[src/rtl/wb_mem_unit.sv]
// -----------------------------------------------------------------------------
// wb_mem_unit
//
// Wishbone B4 classic master shared by instruction fetch and load/store in the
// multi-cycle core. The core hands over one request at a time through a
// valid/ready handshake. The unit performs the access and returns one response
// pulse.
//
// Supported features:
//   - byte, halfword, word and doubleword accesses (doubleword only when
//     XLEN = 64), with byte-lane selects;
//   - sign or zero extension of load data;
//   - misalignment detection;
//   - bus error and timeout reporting.
//
// Parameters:
//   XLEN     data/address width, 32 or 64
//   TIMEOUT  cycles a bus cycle may wait for ack/err before it is aborted (>= 2)
//
// Ports:
//   clk, rst           clock; synchronous active-high reset
//   req_valid/ready    request handshake; ready is high only while idle
//   req_we             1 = store, 0 = load/fetch
//   req_addr           byte address
//   req_wdata          right-aligned store data
//   req_size           0 byte, 1 half, 2 word, 3 double
//   req_unsigned       zero-extend load data
//   resp_valid         one-cycle completion pulse
//   resp_rdata         extended load data (0 for stores and errors)
//   resp_err           error flag, valid with resp_valid
//   resp_cause         0 ok, 1 misaligned/illegal size, 2 bus error, 3 timeout
//   wb_*               Wishbone master interface; all outputs registered
// -----------------------------------------------------------------------------
module wb_mem_unit #(
   parameter int XLEN    = 32,
   parameter int TIMEOUT = 16
) (
   input  logic              clk,
   input  logic              rst,
   input  logic              req_valid,
   output logic              req_ready,
   input  logic              req_we,
   input  logic [XLEN-1:0]   req_addr,
   input  logic [XLEN-1:0]   req_wdata,
   input  logic [1:0]        req_size,
   input  logic              req_unsigned,
   output logic              resp_valid,
   output logic [XLEN-1:0]   resp_rdata,
   output logic              resp_err,
   output logic [1:0]        resp_cause,
   output logic [XLEN-1:0]   wb_adr_o,
   output logic [XLEN-1:0]   wb_dat_o,
   input  logic [XLEN-1:0]   wb_dat_i,
   output logic [XLEN/8-1:0] wb_sel_o,
   output logic              wb_we_o,
   output logic              wb_cyc_o,
   output logic              wb_stb_o,
   input  logic              wb_ack_i,
   input  logic              wb_err_i
);

   localparam int SELW = XLEN / 8;
   localparam int OFFW = $clog2(SELW);
   localparam int CNTW = $clog2(TIMEOUT) + 1;

   localparam logic [1:0] CAUSE_OK      = 2'd0;
   localparam logic [1:0] CAUSE_ALIGN   = 2'd1;
   localparam logic [1:0] CAUSE_BUSERR  = 2'd2;
   localparam logic [1:0] CAUSE_TIMEOUT = 2'd3;

   typedef enum logic [1:0] {
      IDLE = 2'd0,
      BUS  = 2'd1,
      RESP = 2'd2
   } state_t;

   state_t            state_q, state_d;
   logic [CNTW-1:0]   cnt_q, cnt_d;
   logic [1:0]        size_q, size_d;
   logic              unsigned_q, unsigned_d;
   logic [OFFW-1:0]   offset_q, offset_d;
   logic              ready_q, ready_d;
   logic              respValid_q, respValid_d;
   logic [XLEN-1:0]   respRdata_q, respRdata_d;
   logic              respErr_q, respErr_d;
   logic [1:0]        respCause_q, respCause_d;
   logic [XLEN-1:0]   adr_q, adr_d;
   logic [XLEN-1:0]   dat_q, dat_d;
   logic [SELW-1:0]   sel_q, sel_d;
   logic              we_q, we_d;
   logic              cyc_q, cyc_d;
   logic              stb_q, stb_d;

   // An access is misaligned when its address is not a multiple of its size.
   // A doubleword on a 32-bit bus can never be served and is rejected the same way.
   function automatic logic isMisaligned(input logic [1:0] size, input logic [XLEN-1:0] addr);
      logic bad;
      case (size)
         2'd0:    bad = 1'b0;
         2'd1:    bad = addr[0];
         2'd2:    bad = |addr[1:0];
         default: bad = (XLEN == 32) || (|addr[2:0]);
      endcase
      return bad;
   endfunction

   // Byte-lane select: a run of 2^size ones starting at the byte offset.
   function automatic logic [SELW-1:0] laneSel(input logic [1:0] size, input logic [OFFW-1:0] off);
      logic [15:0] ones;
      case (size)
         2'd0:    ones = 16'h0001;
         2'd1:    ones = 16'h0003;
         2'd2:    ones = 16'h000F;
         default: ones = 16'h00FF;
      endcase
      ones = ones << off;
      return ones[SELW-1:0];
   endfunction

   // Copy the low 2^size bytes of the store data into every lane. The slave
   // then picks the correct bytes using wb_sel_o, whatever the offset.
   function automatic logic [XLEN-1:0] replicate(input logic [XLEN-1:0] wdata, input logic [1:0] size);
      logic [XLEN-1:0] r;
      int              laneMask;
      laneMask = (1 << size) - 1;
      r = '0;
      for (int i = 0; i < SELW; i++) begin
         r[i*8 +: 8] = wdata[(i & laneMask)*8 +: 8];
      end
      return r;
   endfunction

   // Move the addressed lanes down to bit 0, mask to the access size and
   // sign-extend unless the load is unsigned or already fills the register.
   function automatic logic [XLEN-1:0] extendLoad(input logic [XLEN-1:0] busData,
                                                  input logic [OFFW-1:0] off,
                                                  input logic [1:0]      size,
                                                  input logic            uns);
      logic [XLEN-1:0] shifted;
      logic [XLEN-1:0] mask;
      logic [XLEN-1:0] result;
      int              nbits;
      shifted = busData >> {off, 3'b000};
      nbits   = 8 << size;
      mask    = '1;
      if (nbits < XLEN) begin
         mask = ~({XLEN{1'b1}} << nbits);
      end
      result = shifted & mask;
      if (!uns && (nbits < XLEN) && shifted[nbits-1]) begin
         result = result | ~mask;
      end
      return result;
   endfunction

   // State and output registers. Reset clears everything, drops an in-flight
   // bus cycle on the same edge and discards the pending response.
   always_ff @(posedge clk) begin
      if (rst) begin
         state_q     <= IDLE;
         cnt_q       <= '0;
         size_q      <= '0;
         unsigned_q  <= 1'b0;
         offset_q    <= '0;
         ready_q     <= 1'b0;
         respValid_q <= 1'b0;
         respRdata_q <= '0;
         respErr_q   <= 1'b0;
         respCause_q <= CAUSE_OK;
         adr_q       <= '0;
         dat_q       <= '0;
         sel_q       <= '0;
         we_q        <= 1'b0;
         cyc_q       <= 1'b0;
         stb_q       <= 1'b0;
      end else begin
         state_q     <= state_d;
         cnt_q       <= cnt_d;
         size_q      <= size_d;
         unsigned_q  <= unsigned_d;
         offset_q    <= offset_d;
         ready_q     <= ready_d;
         respValid_q <= respValid_d;
         respRdata_q <= respRdata_d;
         respErr_q   <= respErr_d;
         respCause_q <= respCause_d;
         adr_q       <= adr_d;
         dat_q       <= dat_d;
         sel_q       <= sel_d;
         we_q        <= we_d;
         cyc_q       <= cyc_d;
         stb_q       <= stb_d;
      end
   end

   // Next-state and next-output logic. The response fields default to zero, so
   // resp_valid is high only in the RESP cycle and resp_rdata stays 0 for
   // stores and errors. In BUS the priority is bus error, then ack, then
   // timeout. As a result an ack on the last allowed cycle still completes normally.
   always_comb begin
      state_d     = state_q;
      cnt_d       = cnt_q;
      size_d      = size_q;
      unsigned_d  = unsigned_q;
      offset_d    = offset_q;
      adr_d       = adr_q;
      dat_d       = dat_q;
      sel_d       = sel_q;
      we_d        = we_q;
      cyc_d       = cyc_q;
      stb_d       = stb_q;
      respValid_d = 1'b0;
      respRdata_d = '0;
      respErr_d   = 1'b0;
      respCause_d = CAUSE_OK;

      case (state_q)
         IDLE: begin
            if (req_valid && ready_q) begin
               size_d     = req_size;
               unsigned_d = req_unsigned;
               offset_d   = req_addr[OFFW-1:0];
               cnt_d      = '0;
               if (isMisaligned(req_size, req_addr)) begin
                  state_d     = RESP;
                  respValid_d = 1'b1;
                  respErr_d   = 1'b1;
                  respCause_d = CAUSE_ALIGN;
               end else begin
                  state_d = BUS;
                  cyc_d   = 1'b1;
                  stb_d   = 1'b1;
                  we_d    = req_we;
                  adr_d   = {req_addr[XLEN-1:OFFW], {OFFW{1'b0}}};
                  sel_d   = laneSel(req_size, req_addr[OFFW-1:0]);
                  dat_d   = replicate(req_wdata, req_size);
               end
            end
         end

         BUS: begin
            cnt_d = cnt_q + CNTW'(1);
            if (wb_err_i || wb_ack_i || (cnt_q == CNTW'(TIMEOUT - 1))) begin
               state_d     = RESP;
               respValid_d = 1'b1;
               cyc_d       = 1'b0;
               stb_d       = 1'b0;
               we_d        = 1'b0;
               sel_d       = '0;
               if (wb_err_i) begin
                  respErr_d   = 1'b1;
                  respCause_d = CAUSE_BUSERR;
               end else if (wb_ack_i) begin
                  respCause_d = CAUSE_OK;
                  if (!we_q) begin
                     respRdata_d = extendLoad(wb_dat_i, offset_q, size_q, unsigned_q);
                  end
               end else begin
                  respErr_d   = 1'b1;
                  respCause_d = CAUSE_TIMEOUT;
               end
            end
         end

         RESP: begin
            state_d = IDLE;
            cnt_d   = '0;
         end

         default: begin
            state_d = IDLE;
         end
      endcase

      ready_d = (state_d == IDLE);
   end

   assign req_ready  = ready_q;
   assign resp_valid = respValid_q;
   assign resp_rdata = respRdata_q;
   assign resp_err   = respErr_q;
   assign resp_cause = respCause_q;
   assign wb_adr_o   = adr_q;
   assign wb_dat_o   = dat_q;
   assign wb_sel_o   = sel_q;
   assign wb_we_o    = we_q;
   assign wb_cyc_o   = cyc_q;
   assign wb_stb_o   = stb_q;

endmodule

[config.mk]
export PLATFORM = asap7
export DESIGN_NAME = wb_mem_unit
export DESIGN_NICKNAME = d
export VERILOG_FILES = /design/src/rtl/wb_mem_unit.sv
export SDC_FILE = /design/constraint.sdc
export NUM_CORES = 1
export LEC_CHECK = 0
export BUFFER_PORTS_ARGS = -buffer_cell BUFx2_ASAP7_75t_R
export CAP_MARGIN = 20
export CORE_MARGIN = 2
export CORE_UTILIZATION = 50
export CORNER = BC
export DETAILED_ROUTE_END_ITERATION = 10
export PLACE_DENSITY = 0.9
export SYNTH_ARGS = -nofsm -noshare
export SYNTH_HDL_FRONTEND = slang
export SYNTH_SLANG_ARGS = --single-unit
export TNS_END_PERCENT = 5
[constraint.sdc]
# times in ps, capacitances in fF
create_clock -name clk -period 220 [get_ports clk]
set_clock_uncertainty 5 [all_clocks]
set_input_delay 22 -clock clk [delete_from_list [all_inputs] [get_ports clk]]
set_output_delay 22 -clock clk [all_outputs]
set_load 5 [all_outputs]
==> summary.txt <==
status: finished, final reports clean
Layout Nets: 1149
Max Slew Vio Count: 0
WHS: 1.99 ps
Chip Width: 16.8 µm
Yosys top cell area share: 41.9%
synth unique cells: 33
main combinational cell family by area after synthesis: compound AO/OA/AOI/OAI gates
worst-path maximum fanout: 42
initial core utilization: 51.7%
max_cap viols: 0
WP data required: 261 ps
Worst Reg2Reg Path Length in Cells: 7
M4 WL: 407 µm
drt first pass iters: 4
Setup crit end kind: flip-flop
XOR/XNOR Fraction of Synth Area: 0%
Vias: 7864
Post-CTS Setup Inserts: 0
most common cell after layout, fill and taps aside: BUFx2
FF-to-FF End: wb_dat_o[9]
full die area: 281 µm²
Syn. warnings: 1
Worst Hold Depth: 4
Simple-Gate Fraction of Synth Area: 17.4%
Design Power: 2.30 mW
RSZ-0062 raised after global routing: no
Startpoint Class: flip-flop
gr usage total: 11.0%
DRC: 0
first-pass GRT wire length: 3.92 mm
Post-Layout Inst Area: 117 µm²
Ant. Diodes: 0
leakage power total: 75.3 nW
Syn Area/Cell: 0.125 µm²
Routed WL: 2.63 mm
clock root buffer: BUFx4
Max IR drop VDD: 6190 µV
largest net degree at the start of global routing: 50
H-tree levels: 4
Synth area leader: DFFHQNx1
RR Startpoint: state_q[0]
top cells by area, synth: DFFHQNx1, OA211x2, INVx1
# IOs: 213
M2 wire length: 815 µm
Place WS: 18.8 ps
Detailed Place HPWL: 1.64 mm
crit path kind: flip-flop to flip-flop
post-place instance area: 97.1 µm²
CTS clock-pin slew for the worst setup and hold paths: 12 ps
Reg2Reg Setup Slack: 3 ps
worst skew pair latency: 66 ps
maximum buffer depth of the clock tree: 2
GPL Wtd Cong: 0.599
post-layout util: 74.0%
WP data arrival: 257 ps
WL/cell: 2.29 µm
vias per cell: 6.84
post-route insts no fill: 1149
Worst Tran Pin Value: 101 ps
PwrDens: 19700 nW/µm²
Tmin final: 217 ps
Setup violations, final: 0
vias in the first global route: 7190
final global-route overflow total: 0
clock sinks: 117
Synth Cell Area: 81.5 µm²
fraction of the mapped netlist area in compound gates: 28.7%
Hold Startpoint: req_addr[4]
drt initial violations: 270
share of the yosys chip area belonging to registers: 41.9%
Fmax: 4610 MHz
share of layout cells above drive strength 1: 58.4%
adder-cell area share of the yosys netlist: 0%
PortBufs: 210
Seq cells post-synth: 117
Area Overhead vs Synth: 43.1%
DR WL M3: 1.26 mm
clock buffer count from CTS: 17
Worst Hold End: wb_adr_o[4]
CTS tree: done
Slew HR: 68.5%
Final ANT Viol Nets: 0
Hold Vio Cnt, Final: 0
Setup TNS Final: 0 ps
slack of the critical path: 3.25 ps
most frequent cells in the layout: BUFx2, INVx1, DFFHQNx1
Core Area: 158 µm²
crit share post-route: 98.5%
placed insts: 922
Die H: 16.8 µm
Hold Path Class: input pin to flip-flop
Syn Inst Count: 650
FP Rows: 46
[report_power, final]
part	internal, mW	switching (mW)
Combinational	0.224	0.231
Sequential	0.853	0.0195
Clock	0.629	0.347
Total	1.71	0.597
[state kept, by name (all words and copies together) (netlist names)]
signal / flops
cnt_q: 5
offset_q: 2
req_ready: 1
resp_cause: 2
resp_err: 1
resp_rdata: 32
resp_valid: 1
size_q: 2
state_q: 2
unsigned_q: 1
wb_adr_o: 30
wb_dat_o: 32
wb_sel_o: 4
wb_stb_o: 1
wb_we_o: 1
[repair_timing]
| action | CTS | global route |
|---|---|---|
| resized for setup | 0 | 0 |
| hold buffers | 183 | 12 |
| endpoints found under the hold margin | 109 | 13 |
| setup endpoints to repair | 0 | 0 |
[how the worst max path moves through the flow]
stage,start,end,slack (ps)
after CTS,offset_q[0],resp_rdata[27],14
after global routing,offset_q[0],resp_rdata[27],2
after detailed placement,offset_q[0],resp_rdata[14],19
final,state_q[0],wb_dat_o[9],3
after global placement,offset_q[0],resp_rdata[13],23
after floorplan,offset_q[1],resp_rdata[23],29
[per-layer routing]
| layer | global-route usage [%] | up-vias | part of all wire (%) |
|---|---|---|---|
| M6 | 0 | 0 | 0 |
| M3 | 22.3 | 721 | 48 |
| M7 | 0 | - | 0 |
| M2 | 21.6 | 4043 | 31 |
| M5 | 4.02 | 0 | 5.6 |
| M1 | - | 2956 | - |
| M4 | 5.55 | 144 | 15 |
[synth_stat cells]
library cell,number
INVx1,124
DFFHQNx1,117
OA211x2,77
OR3x1,47
AO21x1,46
NAND2x1,44
AND2x2,37
BUFx2,37
AOI211x1,27
OA21x2,17
OR2x2,12
AO21x2,10
AO22x1,8
AND3x1,6
BUFx3,6
BUFx6f,6
AOI21x1,4
OAI22x1,4
INVx2,3
NOR2x1,3
AO221x1,2
OR4x1,2
AND4x1,1
AND5x1,1
AND5x2,1
AO211x2,1
BUFx4f,1
NOR2x2,1
NOR3x1,1
OA22x2,1
OAI21x1,1
OR3x2,1
TIELOx1,1
[worst max-delay path: stages (launching register included)]
cell and delay, ps:
DFFHQNx1 43, NAND2x1 18, OR3x2 22, NOR2x2 10
BUFx6f 19, OA211x2 41, BUFx2 14, AOI211x1 10
[kinds of logic after synthesis]
group / Yosys count
buf+inv: 177
other cells: 1
flops: 117
simple gates: 157
compound gates: 198
[cell type report]
cell class,count,area (µm²)
Clock buffer,27,4.94
Clock inverter,5,0.394
Fill cell,617,41.0
Inverter,127,5.60
Multi-Input combinational cell,355,37.5
Sequential cell,117,34.1
Tap cell,92,2.68
Tie cell,2,0.0875
Timing Repair Buffer,424,31.3
Note: power is estimated with default switching activity, not from simulation.
